File: src/rtl/stopwatch_core_if.sv
// Command/status bundle between the pushbutton front end and stopwatch_core.
// master drives the button pulses and preset; slave is the stopwatch core.
interface stopwatch_core_if;
    logic        start_stop;
    logic        clear;
    logic        lap;
    logic        dir;
    logic        load_en;
    logic [23:0] load_value;
    logic [23:0] disp;
    logic        running;
    logic        lap_active;
    logic        expired;
    logic        wrap;
    logic        load_err;

    modport master (
        output start_stop, clear, lap, dir, load_en, load_value,
        input  disp, running, lap_active, expired, wrap, load_err
    );

    modport slave (
        input  start_stop, clear, lap, dir, load_en, load_value,
        output disp, running, lap_active, expired, wrap, load_err
    );
endinterface

File: src/rtl/stopwatch_core.sv
// BCD MM:SS.CC stopwatch/countdown: centisecond prescaler, IDLE/RUN/PAUSE/EXPIRED FSM, preset load.
// Define STOPWATCH_LAP_EN to build the lap capture register; otherwise disp is always live.
module stopwatch_core #(
    parameter int TICK_DIV = 1_000_000,
    parameter int MIN_MAX  = 59
) (
    input  logic            clk,
    input  logic            reset,
    stopwatch_core_if.slave bus
);
    localparam int               PW         = $clog2(TICK_DIV);
    localparam logic [PW-1:0]    PRESC_LAST = PW'(TICK_DIV - 1);
    localparam logic [6:0]       MIN_MAX_V  = 7'(MIN_MAX);

    typedef enum logic [1:0] {
        S_IDLE    = 2'd0,
        S_RUN     = 2'd1,
        S_PAUSE   = 2'd2,
        S_EXPIRED = 2'd3
    } state_t;

    state_t        state_r;
    logic [23:0]   count_r;
    logic [PW-1:0] presc_r;
    logic [23:0]   disp_r;
    logic          running_r;
    logic          expired_r;
    logic          wrap_r;
    logic          load_err_r;

    logic [24:0]   up_s;
    logic [23:0]   dn_s;
    logic          load_ok_s;
    logic          cmd_load_s;
    logic          cmd_start_s;
    logic          idle_go_s;
    logic          tick_s;
    logic          tick_wrap_s;
    logic          tick_exp_s;
    logic [23:0]   count_nxt_s;
    logic [PW-1:0] presc_nxt_s;
    logic [23:0]   disp_nxt_s;

    function automatic logic [6:0] min_val(input logic [3:0] m1, input logic [3:0] m0);
        return ({3'b000, m1} * 7'd10) + {3'b000, m0};
    endfunction

    function automatic logic bcd_valid(input logic [23:0] v);
        logic ok;
        ok = 1'b1;
        for (int i = 0; i < 6; i++) begin
            if (v[4*i +: 4] > 4'd9) begin
                ok = 1'b0;
            end else begin
                ok = ok;
            end
        end
        if ((v[15:12] > 4'd5) || (ok && (min_val(v[23:20], v[19:16]) > MIN_MAX_V))) begin
            ok = 1'b0;
        end else begin
            ok = ok;
        end
        return ok;
    endfunction

    // Increment with per-field carry; bit 24 flags the MIN_MAX:59.99 rollover.
    function automatic logic [24:0] bcd_up(input logic [23:0] v);
        logic [3:0] m1, m0, s1, s0, c1, c0;
        logic       w;
        {m1, m0, s1, s0, c1, c0} = v;
        w = 1'b0;
        if (c0 != 4'd9) begin
            c0 = c0 + 4'd1;
        end else begin
            c0 = 4'd0;
            if (c1 != 4'd9) begin
                c1 = c1 + 4'd1;
            end else begin
                c1 = 4'd0;
                if (s0 != 4'd9) begin
                    s0 = s0 + 4'd1;
                end else begin
                    s0 = 4'd0;
                    if (s1 != 4'd5) begin
                        s1 = s1 + 4'd1;
                    end else begin
                        s1 = 4'd0;
                        if (min_val(m1, m0) >= MIN_MAX_V) begin
                            m1 = 4'd0;
                            m0 = 4'd0;
                            w  = 1'b1;
                        end else if (m0 != 4'd9) begin
                            m0 = m0 + 4'd1;
                        end else begin
                            m0 = 4'd0;
                            m1 = m1 + 4'd1;
                        end
                    end
                end
            end
        end
        return {w, m1, m0, s1, s0, c1, c0};
    endfunction

    // Decrement with per-field borrow; a zero count saturates instead of going negative.
    function automatic logic [23:0] bcd_dn(input logic [23:0] v);
        logic [3:0] m1, m0, s1, s0, c1, c0;
        {m1, m0, s1, s0, c1, c0} = v;
        if (v != 24'd0) begin
            if (c0 != 4'd0) begin
                c0 = c0 - 4'd1;
            end else begin
                c0 = 4'd9;
                if (c1 != 4'd0) begin
                    c1 = c1 - 4'd1;
                end else begin
                    c1 = 4'd9;
                    if (s0 != 4'd0) begin
                        s0 = s0 - 4'd1;
                    end else begin
                        s0 = 4'd9;
                        if (s1 != 4'd0) begin
                            s1 = s1 - 4'd1;
                        end else begin
                            s1 = 4'd5;
                            if (m0 != 4'd0) begin
                                m0 = m0 - 4'd1;
                            end else begin
                                m0 = 4'd9;
                                m1 = m1 - 4'd1;
                            end
                        end
                    end
                end
            end
        end else begin
            c0 = 4'd0;
        end
        return {m1, m0, s1, s0, c1, c0};
    endfunction

    // Command decode by priority, tick detection and next count/prescaler values.
    always_comb begin
        up_s        = bcd_up(count_r);
        dn_s        = bcd_dn(count_r);
        load_ok_s   = bcd_valid(bus.load_value);
        cmd_load_s  = bus.load_en && !bus.clear && (state_r != S_RUN);
        cmd_start_s = bus.start_stop && !bus.clear && !cmd_load_s;
        idle_go_s   = cmd_start_s && (state_r == S_IDLE) && !(bus.dir && (count_r == 24'd0));
        tick_s      = (state_r == S_RUN) && (presc_r == PRESC_LAST) && !bus.clear;
        tick_wrap_s = tick_s && !bus.dir && up_s[24];
        tick_exp_s  = tick_s && bus.dir && (dn_s == 24'd0);

        if (bus.clear) begin
            count_nxt_s = 24'd0;
        end else if (cmd_load_s && load_ok_s) begin
            count_nxt_s = bus.load_value;
        end else if (tick_s && bus.dir) begin
            count_nxt_s = dn_s;
        end else if (tick_s) begin
            count_nxt_s = up_s[23:0];
        end else begin
            count_nxt_s = count_r;
        end

        // The prescaler only restarts from IDLE, so a pause keeps the partial tick.
        if (bus.clear || idle_go_s || tick_s) begin
            presc_nxt_s = {PW{1'b0}};
        end else if (state_r == S_RUN) begin
            presc_nxt_s = presc_r + PW'(1);
        end else begin
            presc_nxt_s = presc_r;
        end
    end

`ifdef STOPWATCH_LAP_EN
    logic [23:0] lap_val_r;
    logic        lap_act_r;
    logic [23:0] lap_val_nxt_s;
    logic        lap_act_nxt_s;
    logic        cmd_lap_s;

    // Lap captures the pre-edge live count in RUN and releases in any other state.
    always_comb begin
        cmd_lap_s = bus.lap && !bus.clear && !cmd_load_s && !bus.start_stop;
        if (bus.clear) begin
            lap_act_nxt_s = 1'b0;
            lap_val_nxt_s = 24'd0;
        end else if (cmd_lap_s && (state_r == S_RUN)) begin
            lap_act_nxt_s = 1'b1;
            lap_val_nxt_s = count_r;
        end else if (cmd_lap_s) begin
            lap_act_nxt_s = 1'b0;
            lap_val_nxt_s = lap_val_r;
        end else begin
            lap_act_nxt_s = lap_act_r;
            lap_val_nxt_s = lap_val_r;
        end
        disp_nxt_s = lap_act_nxt_s ? lap_val_nxt_s : count_nxt_s;
    end

    // Lap capture registers.
    always_ff @(posedge clk or posedge reset) begin
        if (reset) begin
            lap_val_r <= 24'd0;
            lap_act_r <= 1'b0;
        end else begin
            lap_val_r <= lap_val_nxt_s;
            lap_act_r <= lap_act_nxt_s;
        end
    end

    assign bus.lap_active = lap_act_r;
`else
    logic lap_unused_s;
    assign lap_unused_s   = bus.lap;
    assign disp_nxt_s     = count_nxt_s;
    assign bus.lap_active = 1'b0;
`endif

    // Control FSM with datapath registers and registered outputs.
    always_ff @(posedge clk or posedge reset) begin
        if (reset) begin
            state_r    <= S_IDLE;
            count_r    <= 24'd0;
            presc_r    <= {PW{1'b0}};
            disp_r     <= 24'd0;
            running_r  <= 1'b0;
            expired_r  <= 1'b0;
            wrap_r     <= 1'b0;
            load_err_r <= 1'b0;
        end else begin
            count_r    <= count_nxt_s;
            presc_r    <= presc_nxt_s;
            disp_r     <= disp_nxt_s;
            expired_r  <= tick_exp_s;
            wrap_r     <= tick_wrap_s;
            load_err_r <= cmd_load_s && !load_ok_s;
            if (bus.clear) begin
                state_r   <= S_IDLE;
                running_r <= 1'b0;
            end else begin
                case (state_r)
                    S_IDLE: begin
                        if (idle_go_s) begin
                            state_r   <= S_RUN;
                            running_r <= 1'b1;
                        end else begin
                            state_r   <= S_IDLE;
                            running_r <= 1'b0;
                        end
                    end
                    S_RUN: begin
                        if (tick_exp_s) begin
                            state_r   <= S_EXPIRED;
                            running_r <= 1'b0;
                        end else if (cmd_start_s) begin
                            state_r   <= S_PAUSE;
                            running_r <= 1'b0;
                        end else begin
                            state_r   <= S_RUN;
                            running_r <= 1'b1;
                        end
                    end
                    S_PAUSE: begin
                        if (cmd_start_s) begin
                            state_r   <= S_RUN;
                            running_r <= 1'b1;
                        end else begin
                            state_r   <= S_PAUSE;
                            running_r <= 1'b0;
                        end
                    end
                    S_EXPIRED: begin
                        if (cmd_load_s && load_ok_s) begin
                            state_r <= S_IDLE;
                        end else begin
                            state_r <= S_EXPIRED;
                        end
                        running_r <= 1'b0;
                    end
                    default: begin
                        state_r   <= S_IDLE;
                        running_r <= 1'b0;
                    end
                endcase
            end
        end
    end

    assign bus.disp     = disp_r;
    assign bus.running  = running_r;
    assign bus.expired  = expired_r;
    assign bus.wrap     = wrap_r;
    assign bus.load_err = load_err_r;
endmodule

File: src/flat_wrapper.sv
// flat-port wrapper written by rule: the top's interface ports become plain ports
module stopwatch_core_flat 
#(
    parameter int TICK_DIV = 1_000_000,
    parameter int MIN_MAX  = 59
)
  (clk, reset, bus_start_stop, bus_clear, bus_lap, bus_dir, bus_load_en, bus_load_value, bus_disp, bus_running, bus_lap_active, bus_expired, bus_wrap, bus_load_err);
  stopwatch_core_if bus_i ();
  input  logic clk;
  input  logic reset;
  input wire logic [$bits(bus_i.start_stop)-1:0] bus_start_stop;
  input wire logic [$bits(bus_i.clear)-1:0] bus_clear;
  input wire logic [$bits(bus_i.lap)-1:0] bus_lap;
  input wire logic [$bits(bus_i.dir)-1:0] bus_dir;
  input wire logic [$bits(bus_i.load_en)-1:0] bus_load_en;
  input wire logic [$bits(bus_i.load_value)-1:0] bus_load_value;
  output wire logic [$bits(bus_i.disp)-1:0] bus_disp;
  output wire logic [$bits(bus_i.running)-1:0] bus_running;
  output wire logic [$bits(bus_i.lap_active)-1:0] bus_lap_active;
  output wire logic [$bits(bus_i.expired)-1:0] bus_expired;
  output wire logic [$bits(bus_i.wrap)-1:0] bus_wrap;
  output wire logic [$bits(bus_i.load_err)-1:0] bus_load_err;
  assign bus_i.start_stop = bus_start_stop;
  assign bus_i.clear = bus_clear;
  assign bus_i.lap = bus_lap;
  assign bus_i.dir = bus_dir;
  assign bus_i.load_en = bus_load_en;
  assign bus_i.load_value = bus_load_value;
  assign bus_disp = bus_i.disp;
  assign bus_running = bus_i.running;
  assign bus_lap_active = bus_i.lap_active;
  assign bus_expired = bus_i.expired;
  assign bus_wrap = bus_i.wrap;
  assign bus_load_err = bus_i.load_err;
  stopwatch_core #(.TICK_DIV(TICK_DIV), .MIN_MAX(MIN_MAX)) u_core (.clk(clk), .reset(reset), .bus(bus_i));
endmodule
File: config.mk
export PLATFORM = ihp-sg13g2
export DESIGN_NAME = stopwatch_core_flat
export DESIGN_NICKNAME = d
export VERILOG_FILES = /design/src/rtl/stopwatch_core_if.sv /design/src/rtl/stopwatch_core.sv /design/src/flat_wrapper.sv
export SDC_FILE = /design/constraint.sdc
export NUM_CORES = 1
export LEC_CHECK = 0
export BUFFER_PORTS_ARGS = -buffer_cell sg13g2_buf_4
export CORE_MARGIN = 35
export CORE_UTILIZATION = 45
export CTS_CLUSTER_SIZE = 6
export DETAILED_ROUTE_END_ITERATION = 16
export GPL_ROUTABILITY_DRIVEN = 1
export PLACE_DENSITY_LB_ADDON = 0.1
export SETUP_SLACK_MARGIN = 0.2
export SYNTH_ARGS = -nofsm -noshare
export SYNTH_HDL_FRONTEND = slang
export SYNTH_SLANG_ARGS = --single-unit
File: constraint.sdc
create_clock -name clk -period 3.6 [get_ports clk]
set_clock_uncertainty 0.1 [all_clocks]
set_input_delay 0.72 -clock clk [delete_from_list [all_inputs] [get_ports clk]]
set_output_delay 0.72 -clock clk [all_outputs]
set_load 0.02 [all_outputs]
Yosys cells after proc, flatten, opt, wreduce, memory -nomap -nowiden
Cells that the tools add are included.
{"block": "word_totals", "reg_bits": 50, "inputBits": 31, "out_inout_bits": 29, "wordCells": 172}
{"block": "classes", "n_addsub": 15, "mul": 2, "magnitude_cmp": 9, "n_eq_ne": 15, "muxes": 79, "reduce_logical": 40}
{"cell": "two-way mux 4 bit", "count": 48}
{"cell": "two-way mux 24 bit", "count": 4}
{"cell": "logical NOT 24 bit", "count": 2}
{"cell": "two-way mux 20 bit", "count": 2}
{"cell": "!= test 4 bit, second input constant", "count": 8}
{"cell": "adder 4 x 1 -> 4 bit, second input constant", "count": 6}
{"cell": "> comparator 4 bit, second input constant", "count": 6}
{"cell": "nonzero test 24 bit", "count": 1}
{"cell": "nonzero test 4 bit", "count": 6}
{"cell": "subtractor 4 x 1 -> 4 bit, second input constant", "count": 6}
{"cell": "adder 20 x 1 -> 20 bit, second input constant", "count": 1}
{"cell": "equality test 20 bit, second input constant", "count": 1}
{"cell": "two-way mux 1 bit", "count": 18}
{"cell": "logical AND 1 bit", "count": 16}
{"cell": "adder 7 x 4 -> 7 bit", "count": 2}
{"cell": "multiplier 4 x 3 -> 6 bit, second input constant", "count": 2}
{"cell": "two-way mux 2 bit", "count": 5}
{"cell": "one-hot mux 2 bit (4 select lines)", "count": 1}
{"cell": ">= comparator 7 x 6 -> 1 bit, second input constant", "count": 1}
{"cell": "> comparator 7 x 6 -> 1 bit, second input constant", "count": 1}
{"cell": "AND reduction 6 bit", "count": 1}
{"cell": "logical NOT 1 bit", "count": 5}
{"cell": "!= test 5 x 4 -> 1 bit, second input constant", "count": 1}
{"cell": "AND reduction 5 bit", "count": 1}
{"cell": "other kinds (12)", "count": 15}

Logic depth before layout (Yosys ltp)
Gate-level depths: netlist of run 1.
{"block": "depth", "ltp_word": 14, "ltp_mapped": 12, "depth_no_buf": 8}

Least setup slack after synthesis of run 1
OpenSTA, ideal clock, no wires.
{"block": "synth_timing", "path_kind": "input-to-reg", "from": "input bus_clear", "to": "register u_core.count_r[23]", "setup_ps": 121, "arrival_time_ps": 1898, "required_ps": 3379, "slack_ps": 1481, "stages": 11, "cell_sequence": "buf_4 > or3_1 > nor4_1 > and3_1 > buf_2 > and4_1 > buf_1 > a21o_1 > nor2_1 > a221oi_1 > nor2_1"}
{"block": "synth_via", "elab_chain_cells": 6}
{"item": "start: declaration", "line": "flat_wrapper.sv:12", "text": "input wire logic [$bits(bus_i.clear)-1:0] bus_clear;"}
{"item": "logical NOT 1 bit", "line": "stopwatch_core.sv:147, stopwatch_core.sv:150"}
{"item": "logical AND 1 bit, on equally long branches", "line": "stopwatch_core.sv:147, stopwatch_core.sv:150"}
{"item": "logical AND 1 bit, on equally long branches", "line": "stopwatch_core.sv:147, stopwatch_core.sv:158"}
{"item": "logical AND 1 bit or two-way mux 24 bit (tied branches)", "line": "stopwatch_core.sv:156, stopwatch_core.sv:158"}
{"item": "!= test 5 x 4 -> 1 bit (no source line), or another cell as far along"}
{"item": "AND reduction 6 bit (no source line) or two-way mux 24 bit (tied branches)"}
{"item": "end signal: assignment", "line": "stopwatch_core.sv:233", "text": "count_r <= count_nxt_s;"}
{"item": "end: declaration", "line": "stopwatch_core.sv:23", "text": "logic [23:0] count_r;"}
Parallel ways exist; a longest one is shown, timed or not.
A chain may end at the register's enable or synchronous reset.

Final worst setup path of run 1
{"block": "layout_timing", "from": "input bus_clear", "to": "register u_core.count_r[20]"}
The elaborated chain is that of the path after synthesis.

==> summary.md, run 1 <==
| Metric | Value |
|---|---|
| Worst hold path stage count | `2` |
| Netlist cell types | `35` |
| Total track usage | `6.14%` |
| Crit share post-route | `69.8%` |
| Chip Height | `199 um` |
| Max-fanout violation count | `0` |
| Top-count cell post-synth | `o21ai_1` |
| Routed vias/inst | `6.81` |
| First-pass GRT wire length | `28100 um` |
| Crit path arrival time | `2.51 ns` |
| Fill count | `1026` |
| Top cell type by total area after synthesis | `dfrbpq_1` |
| Proportion of synthesized area in mux cells | `1.45%` |
| Drt wl/cell | `29.2 um` |
| Ant diodes | `0` |
| Yosys warning count | `1` |
| Critical path class | `input pin to flip-flop` |
| Simple-gate share of the synthesized area | `34.2%` |
| Core area | `16000 um2` |
| Post-synthesis sequential area ratio | `32.7%` |
| FF-to-FF End | `u_core.count_r[20]` |
| Max frequency | `0.398 GHz` |
| Clk buf depth | `2` |
| Final Util | `51.2%` |
| R2r startpoint | `u_core.state_r[0]` |
| Share of layout cells above drive strength 1 | `12.6%` |
| Status | `completed` |
| DR pass1 iterations | `5` |
| XOR/XNOR Fraction of Synth Area | `5.03%` |
| Max-slew violations | `0` |
| Area after DPL | `8050 um2` |
| Worst Path Max Fanout | `8` |
| Gpl congestion | `0.512` |
| Antenna viol nets, final | `0` |
| RSZ-0062 raised after global routing | `no` |
| Startpoint types | `input pin` |
| Leak | `512 nW` |
| Vias post-DR | `4256` |
| Synth Instances | `564` |
| R2R cell count | `8` |
| Post-synthesis cell area | `7500 um2` |
| Worst-Skew Late Latency | `0.24 ns` |
| Final Hold Viols | `0` |
| TritonCTS Buffers | `9` |
| Iteration-0 DRC Markers | `319` |
| Crit path required time | `3.60 ns` |
| Largest net degree at the start of global routing | `9` |
| Final std cell area, no fill | `8220 um2` |
| Detailed-route wire length | `18300 um` |
| Ranking of synthesized cells by area | `dfrbpq_1 33%, o21ai_1 6.8%, nor2_1 4.8%` |
| CTS Root Cell | `buf_4` |
| Relative slew slack | `77.2%` |
| Total power | `1.17 mW` |
| Critical hold path startpoint | `u_core.presc_r[1]` |
| CTS Sinks | `50` |
| Starting density of the core | `46.7%` |
| Worst hold path endpoint | `u_core.presc_r[1]` |
| Max IR drop VDD | `1.22 mV` |
| CTS Hold Buffers Added | `0` |
| CTS tree | `built` |
| Port buffer count | `57` |
| Post_cts resized | `0` |
| Share of the synthesized area in the top cell type | `32.7%` |
| Setup Fix Bufs, Post-CTS | `0` |
| Clock-pin slew on the worst setup and hold paths | `0.05 ns` |
| Crit. End Element | `flip-flop` |
| Nets@finish | `652` |
| Vias in the first global route | `4187` |
| Most frequent cells after synthesis | `56 x o21ai_1, 50 x dfrbpq_1, 50 x nor2_1` |
| Final Setup Violations | `0` |
| Compound-Gate Fraction of Synth Area | `17.0%` |
| HP Class | `flip-flop to flip-flop` |
| Main combinational cell family by area after synthesis | `simple AND/OR/NAND/NOR gates` |
| H-tree depth | `3` |
| Placement Rows | `33` |
| Dpl hpwl | `15000 um` |
| Full die area | `39600 um2` |
| Setup TNS | `0 ns` |
| Ys flop type | `dfrbpq_1` |
| Area Overhead vs Synth | `9.55%` |
| Hold_ws | `0.241 ns` |
| Antenna violations before repair | `0` |
| Syn Area/Cell | `13.3 um2` |
| Final min period | `2.51 ns` |
| Max-cap violation count | `0` |
| Die Wd | `199 um` |
| Number of well taps | `0` |
| Worst slew pin tran | `0.572 ns` |
| Ports | `60` |
| Power Dens Cells | `142 nW/um2` |
| Reg2reg setup slack | `1.33 ns` |
| Net count after synthesis | `595` |
| Flops & latches, synth | `50` |
| GRT Residual Overflow | `0` |
| Final routed DRC violation total | `0` |
[worst max-delay path by stage]
stage | from | to | slack (ns) | cells past startpoint
6_report | bus_clear | u_core.count_r[20] | 1.09 | 9
5_1_grt | bus_clear | u_core.count_r[20] | 0.91 | 9
4_1_cts | bus_clear | u_core.count_r[20] | 1.13 | 9
3_5_place_dp | bus_clear | u_core.count_r[10] | 0.88 | 10
3_3_place_gp | bus_clear | u_core.count_r[20] | 0.89 | 9
2_1_floorplan | bus_clear | u_core.count_r[23] | 1.48 | 11
[cell type report]
| type | instances | area (um2) | share of cell area [%] |
|---|---|---|---|
| Tie cell | 1 | 7.26 | 0.0883 |
| Clock buffer | 9 | 131 | 1.59 |
| Clock inverter | 6 | 32.7 | 0.397 |
| Sequential cell | 50 | 2450 | 29.8 |
| Inverter | 22 | 120 | 1.46 |
| Multi-Input combinational cell | 435 | 4320 | 52.6 |
| Timing Repair Buffer | 102 | 1150 | 14.0 |
[state kept, by name, indices dropped and copies added, names as in the netlist]
signal	cells
u_core.bus.load_err	1
u_core.count_r	24
u_core.state_r	2
u_core.bus.expired	1
u_core.presc_r	20
u_core.bus.running	1
u_core.bus.wrap	1
[layer usage]
metal,global-route usage (%),vias up,wire length [um]
Metal1,-,2134,-
Metal2,14.8,1986,9330
Metal3,10.1,132,8210
Metal4,0.111,4,709
Metal5,0,-,23
[power by group]
| group | internal, mW | switching [mW] | total, mW |
|---|---|---|---|
| Combinational | 0.0681 | 0.0964 | 0.165 |
| Clock | 0.0975 | 0.135 | 0.233 |
| Sequential | 0.761 | 0.00866 | 0.770 |
| Total | 0.927 | 0.240 | 1.17 |
[per-stage QoR]
stage	instances	setup slack, ns
6_report	625	1.09
5_1_grt	625	0.913
4_1_cts	625	1.13
3_5_place_dp	610	0.877
3_3_place_gp	610	0.892
2_1_floorplan	564	1.48
[placed cells by master (no fill, tap or decap)]
| cell | netlist | routed |
|---|---|---|
| mux2_1 | 6 | 6 |
| nor2b_1 | 16 | 16 |
| a221oi_1 | 13 | 13 |
| nor2_1 | 50 | 50 |
| xor2_1 | 14 | 14 |
| or2_1 | 10 | 10 |
| a21o_1 | 6 | 6 |
| nor4_1 | 15 | 15 |
| buf_4 | 7 | 66 |
| nor3_1 | 29 | 29 |
| or4_1 | 2 | 2 |
| inv_1 | 22 | 28 |
| nand3_1 | 20 | 20 |
| nand2_2 | 2 | 2 |
| or3_1 | 4 | 4 |
| and2_1 | 16 | 16 |
| nor3_2 | 2 | 2 |
| a21oi_1 | 29 | 29 |
| nand2_1 | 48 | 48 |
| nand3b_1 | 2 | 2 |
| nor2_2 | 5 | 5 |
| and3_1 | 5 | 5 |
| xnor2_1 | 12 | 12 |
| tielo | 1 | 1 |
| buf_1 | 22 | 45 |
| nand4_1 | 18 | 18 |
| o21ai_1 | 56 | 56 |
| nor4_2 | 4 | 4 |
| dfrbpq_1 | 50 | 50 |
| a22oi_1 | 22 | 22 |
| nand2b_1 | 22 | 22 |
| and4_1 | 7 | 7 |
[cells by family (layout without fill, tap and decap cells)]
logic type / count (synthesis) / count (layout)
xor gates and xnor gates: 26 / 26
muxes: 6 / 6
buffers and inverters: 78 / 139
and+or+nand+nor: 277 / 277
AOI/OAI and AO/OA: 126 / 126
other: 1 / 1
DFF: 50 / 50
[worst max-delay path, cell delays in order]
cell	delay, ns
buf_4	0.07
or3_1	0.12
nor4_1	0.25
nand4_1	0.57
nor2_2	0.34
nand2b_1	0.17
nand2b_1	0.09
a221oi_1	0.08
a221oi_1	0.10
Power figures use the tool's default switching activity.
==> run 2: changes to the inputs <==
==> constraint.sdc (replaced) <==
create_clock -name clk -period 2.65 [get_ports clk]
set_clock_uncertainty 0.1 [all_clocks]
set_input_delay 0.53 -clock clk [delete_from_list [all_inputs] [get_ports clk]]
set_output_delay 0.53 -clock clk [all_outputs]
set_load 0.02 [all_outputs]
==> run 2 against run 1 <==
Routed wire length rose by 1.2%. Non-clock buffer count grew 5. First-iteration DRC count down 1.6%. Via count is 0.45% lower. Critical path depth shrank 1. Cell count grew 0.80%. Count of clock-buffer cells in the layout did not move. Register-to-register slack worse by 0.85 ns. Flip-flop and latch count unchanged. Design area rose by 0.49%. Global-route usage grew 0.064 points. Utilization up 0.25 points. Critical endpoint is now u_core.bus.expired. Largest cell class unchanged.
==> summary.md, run 2 (synthesis results as in run 1) <==
| Metric | Value |
|---|---|
| Crit. End Element | `flip-flop` |
| Final std cells w/o fill | `630 (+0.80%)` |
| Chip Height | `199 um (unchanged)` |
| Routing usage on Metal3 | `10.1% (-0.052 points)` |
| Share of layout cells above drive strength 1 | `12.9% (+0.22 points)` |
| Full die area | `39600 um2 (unchanged)` |
| Clk buf depth | `2 (unchanged)` |
| Antenna viol nets, final | `0 (unchanged)` |
| Port buffer count | `57 (unchanged)` |
| Die Wd | `199 um (unchanged)` |
| GRT Residual Overflow | `0 (unchanged)` |
| Largest regs | `u_core.count_r: 24 flops, u_core.presc_r: 20 flops, u_core.state_r: 2 flops` |
| Status | `completed` |
| RSZ-0062 raised after global routing | `no` |
| Largest register by flop count | `u_core.count_r` |
| Final routed DRC violation total | `0 (unchanged)` |
| Worst-Skew Late Latency | `0.24 ns (about the same)` |
| Power Dens Cells | `192 nW/um2 (+35%)` |
| Max reg flops | `24 (unchanged)` |
| Ant diodes | `0 (unchanged)` |
| Max IR drop VDD | `2.75 mV (+130%)` |
| TritonCTS Buffers | `9 (unchanged)` |
| Setup Fix Bufs, Post-CTS | `0 (unchanged)` |
| First-pass GRT wire length | `28400 um (+1.3%)` |
| Max-slew violations | `0 (unchanged)` |
| Placement Rows | `33 (unchanged)` |
| CTS Root Cell | `buf_4` |
| CTS Hold Buffers Added | `0 (unchanged)` |
| Area after DPL | `8090 um2 (+0.50%)` |
| Grt Metal4 use | `0.0444% (-0.067 points)` |
| Worst slew pin tran | `0.451 ns (-0.121 ns)` |
| Crit path arrival time | `2.15 ns (-0.36 ns)` |
| Setup WS pre-CTS | `0.456 ns (-0.422 ns)` |
| Commonest non-fill, non-tap cell in the layout | `buf_4` |
| Vias in the first global route | `4216 (+0.69%)` |
| Starting density of the core | `46.7% (unchanged)` |
| Core area | `16000 um2 (unchanged)` |
| Ports | `60 (unchanged)` |
| Crit share post-route | `81.9%` |
| DR pass1 iterations | `5 (unchanged)` |
| H-tree depth | `3 (unchanged)` |
| Gpl congestion | `0.512 (about the same)` |
| Placed Instances | `615 (+0.82%)` |
| Hold_ws | `0.248 ns (+0.00777 ns)` |
| Fill count | `980 (-4.5%)` |
| Leak | `519 nW (+1.3%)` |
| Crit path required time | `2.63 ns (-0.97 ns)` |
| Relative slew slack | `82.0% (+4.8 points)` |
| Drt wl/cell | `29.4 um (+0.38%)` |
| Max frequency | `0.461 GHz` |
| Iteration-0 DRC Markers | `314 (-1.6%)` |
| Worst Path Max Fanout | `7 (-1)` |
| CTS tree | `built` |
| Antenna violations before repair | `0 (unchanged)` |
| Number of well taps | `0 (unchanged)` |
| Final min period | `2.17 ns` |
| Total track usage | `6.21% (+0.064 points)` |
| Critical path class | `flip-flop to flip-flop` |
| Worst setup margin | `0.480 ns (-0.608 ns)` |
| CTS Sinks | `50 (unchanged)` |
| Vias post-DR | `4237 (-0.45%)` |
| Detailed-route wire length | `18500 um (+1.2%)` |
| Setup TNS | `0 ns (unchanged)` |
| HP Class | `flip-flop to flip-flop` |
| Dpl hpwl | `15000 um (about the same)` |
| Post_cts resized | `0 (unchanged)` |
| Most frequent cells in the layout | `66 x buf_4, 56 x o21ai_1, 50 x nor2_1, 50 x dfrbpq_1` |
| GR Util Metal2 | `15.2% (+0.42 points)` |
| Final Hold Viols | `0 (unchanged)` |
| Max-cap violation count | `0 (unchanged)` |
| Startpoint types | `flip-flop` |
| Routed vias/inst | `6.73 (-1.2%)` |
| Top Usage Layer GRT | `Metal2` |
| Nets@finish | `657 (+0.77%)` |
| Clock-pin slew on the worst setup and hold paths | `0.06 ns (about the same)` |
| Largest net degree at the start of global routing | `9 (unchanged)` |
| Final Setup Violations | `0 (unchanged)` |
| Area Overhead vs Synth | `10.1%` |
| Final std cell area, no fill | `8260 um2 (+0.49%)` |
| Max-fanout violation count | `0 (unchanged)` |
-- run 2: routing by layer --
metal | routed length [um] | part of all wire [%] | up-vias
Metal5 | 39 | 0.21 | -
Metal4 | 862 | 4.7 | 5
Metal3 | 8220 | 44 | 162
Metal2 | 9370 | 51 | 1932
Metal1 | - | - | 2138
-- run 2: through the flow --
step | util (%) | power [mW]
floorplan | - | 1.20
global placement | 50.4 | 1.28
detailed placement | 50.4 | 1.29
CTS | 51.5 | 1.60
global route | 51.5 | 1.65
finish | 51.5 | 1.59
-- run 2: path summary, 6_finish.rpt --
check | start | to | slack, ns | depth (start not counted)
worst min register to register | u_core.presc_r[1] | u_core.presc_r[1] | 0.25 | 2
worst max register to register | u_core.count_r[1] | u_core.bus.expired | 0.48 | 8
worst min-delay path | u_core.presc_r[1] | u_core.presc_r[1] | 0.25 | 2
max in group asynchronous | reset | u_core.count_r[9] | 1.41 | 4
worst max-delay path | u_core.count_r[1] | u_core.bus.expired | 0.48 | 8
min in group asynchronous | reset | u_core.presc_r[10] | 0.47 | 2
-- run 2: critical path, cell delays in order, from the launching register on --
cell      delay (ns)
dfrbpq_1        0.26
nor4_2          0.35
buf_1           0.21
and2_1          0.19
nand4_1         0.31
xnor2_1         0.14
a21oi_1         0.08
a21o_1          0.18
nor4_1          0.18
-- run 2: power breakdown --
part	internal [mW]	switching, mW
registers	1.03	0.0124
logic	0.0934	0.132
clock network	0.132	0.184
-- run 2: final cells by class --
class / instances / area [um2] / share of cell area, %
Inverter: 22 / 120 / 1.45
Sequential cell: 50 / 2450 / 29.7
Clock inverter: 6 / 32.7 / 0.396
Tie cell: 1 / 7.26 / 0.0879
Clock buffer: 9 / 131 / 1.58
Timing Repair Buffer: 107 / 1190 / 14.5
Multi-Input combinational cell: 435 / 4320 / 52.4
==> run 3: changes to the inputs <==
==> constraint.sdc (replaced) <==
create_clock -name clk -period 2.1 [get_ports clk]
set_clock_uncertainty 0.1 [all_clocks]
set_input_delay 0.42 -clock clk [delete_from_list [all_inputs] [get_ports clk]]
set_output_delay 0.42 -clock clk [all_outputs]
set_load 0.02 [all_outputs]
==> run 3 against run 2 <==
Sequential power increased by 26%. Combinational power increased by 44%. First-iteration DRC count decreased by 11%. Critical path depth increased by 3. Global-route usage increased by 0.11 points. Count of clock-buffer cells in the layout unchanged. Largest power group unchanged. Design area increased by 7.0%. Via count increased by 6.2%. Hold slack improved by 0.00096 ns. Largest cell class unchanged. Non-clock buffer count increased by 56. Clock power increased by 24%. Utilization increased by 3.6 points.
==> summary.md, run 3 (synthesis results as in run 1) <==
| Metric | Value |
|---|---|
| Vias in the first global route | `4241 (+0.59%)` |
| Nets@finish | `713 (+8.5%)` |
| Most frequent cells in the layout | `87 x buf_1, 66 x buf_4, 56 x o21ai_1` |
| Fill count | `948 (-3.3%)` |
| Final min period | `1.81 ns (-0.356 ns)` |
| Routed vias/inst | `6.56 (-2.5%)` |
| Slowest-stage cell, CP | `nor4_2` |
| Critical path class | `flip-flop to flip-flop` |
| Top delay family on crit path | `simple AND/OR/NAND/NOR gates` |
| Worst-Skew Late Latency | `0.24 ns (about the same)` |
| Hold_ws | `0.249 ns (+0.000958 ns)` |
| Final Setup Violations | `0 (unchanged)` |
| CTS tree | `built` |
| Clk buf depth | `2 (unchanged)` |
| Register area | `2460 um2 (+0.59%)` |
| Crit share post-route | `86.4% (+4.5 points)` |
| Largest net degree at the start of global routing | `9 (unchanged)` |
| Number of well taps | `0 (unchanged)` |
| CTS Sinks | `50 (unchanged)` |
| Full die area | `39600 um2 (unchanged)` |
| Placed Instances | `644 (+4.7%)` |
| Worst setup margin | `0.287 ns (-0.194 ns)` |
| Die Wd | `199 um (unchanged)` |
| Placement Rows | `33 (unchanged)` |
| Worst Path Max Fanout | `4 (-3)` |
| Largest regs | `u_core.count_r: 24 flops, u_core.presc_r: 20 flops, u_core.state_r: 2 flops` |
| Final Hold Viols | `0 (unchanged)` |
| Detailed-route wire length | `19300 um (+4.3%)` |
| CTS Root Cell | `buf_4` |
| Multi-input combinational cell area | `4430 um2 (+2.5%)` |
| GRT Residual Overflow | `0 (unchanged)` |
| Clock-pin slew on the worst setup and hold paths | `0.05 ns (about the same)` |
| Leak | `491 nW (-5.3%)` |
| Core area | `16000 um2 (unchanged)` |
| Area Overhead vs Synth | `17.8%` |
| Antenna viol nets, final | `0 (unchanged)` |
| Total track usage | `6.31% (+0.11 points)` |
| Worst slew pin tran | `0.309 ns (-0.143 ns)` |
| Final Util | `55.0% (+3.6 points)` |
| Final routed DRC violation total | `0 (unchanged)` |
| Iteration-0 DRC Markers | `279 (-11%)` |
| Gpl congestion | `0.515 (+0.53%)` |
| Largest register by flop count | `u_core.count_r` |
| Max-fanout violation count | `0 (unchanged)` |
| Max frequency | `0.551 GHz (+20%)` |
| Setup TNS | `0 ns (unchanged)` |
| Setup WS pre-CTS | `0.0513 ns (-0.404 ns)` |
| HP Class | `flip-flop to flip-flop` |
| Share of layout cells above drive strength 1 | `17.9% (+5.1 points)` |
| Starting density of the core | `46.7% (unchanged)` |
| Delay of the slowest cell on the worst path | `0.23 ns (-0.12 ns)` |
| Drt wl/cell | `28.1 um (-4.2%)` |
| Ports | `60 (unchanged)` |
| Antenna violations before repair | `0 (unchanged)` |
| First-pass GRT wire length | `28800 um (+1.2%)` |
| Crit path buf inv count | `4 (+3)` |
| Ant diodes | `0 (unchanged)` |
| Power Dens Cells | `230 nW/um2 (+20%)` |
| Max IR drop VDD | `2.82 mV (+2.2%)` |
| Max-cap violation count | `0 (unchanged)` |
| Relative slew slack | `87.7% (+5.7 points)` |
| Chip Height | `199 um (unchanged)` |
| Startpoint types | `flip-flop` |
| Commonest non-fill, non-tap cell in the layout | `buf_1` |
| Crit. End Element | `flip-flop` |
| CP most frequent cell | `buf_1` |
| Crit path cell chain | `nor4_2 > buf_1 > nand2_1 > o21ai_1 > nand4_1 > buf_1 > buf_1 > buf_1 > nor3_1 > nand2_1 > nor4_1` |
| DR pass1 iterations | `4 (-1)` |
| Status | `completed` |
| Final std cells w/o fill | `686 (+8.9%)` |
| Dpl hpwl | `15700 um (+4.9%)` |
| H-tree depth | `3 (unchanged)` |
| Max reg flops | `24 (unchanged)` |
| Crit path required time | `2.09 ns (-0.54 ns)` |
| Crit path arrival time | `1.80 ns (-0.35 ns)` |
| Port buffer count | `57 (unchanged)` |
| TritonCTS Buffers | `9 (unchanged)` |
| Max-slew violations | `0 (unchanged)` |
| RSZ-0062 raised after global routing | `yes` |
| Vias post-DR | `4498 (+6.2%)` |
run 3: cell count changes in the layout (fill, tap and decap cells not counted), sizes merged:
cell  before  now
buf      116  172
run 3: through the flow:
step	instance area, um2	power, mW
after floorplan	7500	1.52
after global placement	8310	1.63
after detailed placement	8310	1.63
after CTS	8520	2.02
after global routing	8830	2.11
final	8830	2.03
run 3: per-layer routing:
| layer | GRT usage, % | vias to the layer above | wire [um] |
|---|---|---|---|
| Metal1 | - | 2256 | - |
| Metal4 | 0 | 0 | 1040 |
| Metal3 | 10.0 | 187 | 8480 |
| Metal5 | 0 | - | 0 |
| Metal2 | 15.8 | 2055 | 9770 |
run 3: what timing repair did:
item                                    4_1_cts  5_1_grt
pin swaps                                     2       12
endpoints found under the hold margin         0        0
setup buffers                                 3       24
hold buffers                                  0        0
endpoints found under the setup margin       13       40
gates resized for setup                       3       36
run 3: area by class of cell:
| type | instances | share of cell area [%] |
|---|---|---|
| clock buffers | 9 | 1.48 |
| clock inverters | 6 | 0.370 |
| inverters | 22 | 1.38 |
| multi-input cells | 435 | 50.2 |
| flip-flops and latches | 50 | 27.9 |
| tie cells | 1 | 0.0822 |
| repair buffers | 163 | 18.6 |
run 3: worst paths after layout:
| check | startpoint | to | slack, ns | cells past startpoint |
|---|---|---|---|---|
| min in group asynchronous | reset | u_core.count_r[21] | 0.43 | 2 |
| setup reg to reg | u_core.count_r[9] | u_core.bus.expired | 0.29 | 11 |
| setup / recovery | u_core.count_r[9] | u_core.bus.expired | 0.29 | 11 |
| hold / removal | u_core.presc_r[2] | u_core.presc_r[2] | 0.25 | 2 |
| hold reg to reg | u_core.presc_r[2] | u_core.presc_r[2] | 0.25 | 2 |
| max in group asynchronous | reset | u_core.presc_r[9] | 1.02 | 4 |
run 3: power by group:
part | internal (mW) | total [mW] | switching, mW
Clock | 0.167 | 0.393 | 0.226
Combinational | 0.140 | 0.323 | 0.184
Sequential | 1.31 | 1.32 | 0.0104
Total | 1.61 | 2.03 | 0.420
run 3: worst reg2reg max path, stage by stage, from the launching register on:
cell and delay [ns]:
dfrbpq_1 0.22, nor4_2 0.23, buf_1 0.12, nand2_1 0.10, o21ai_1 0.14, nand4_1 0.20
buf_1 0.12, buf_1 0.07, buf_1 0.07, nor3_1 0.10, nand2_1 0.07, nor4_1 0.12
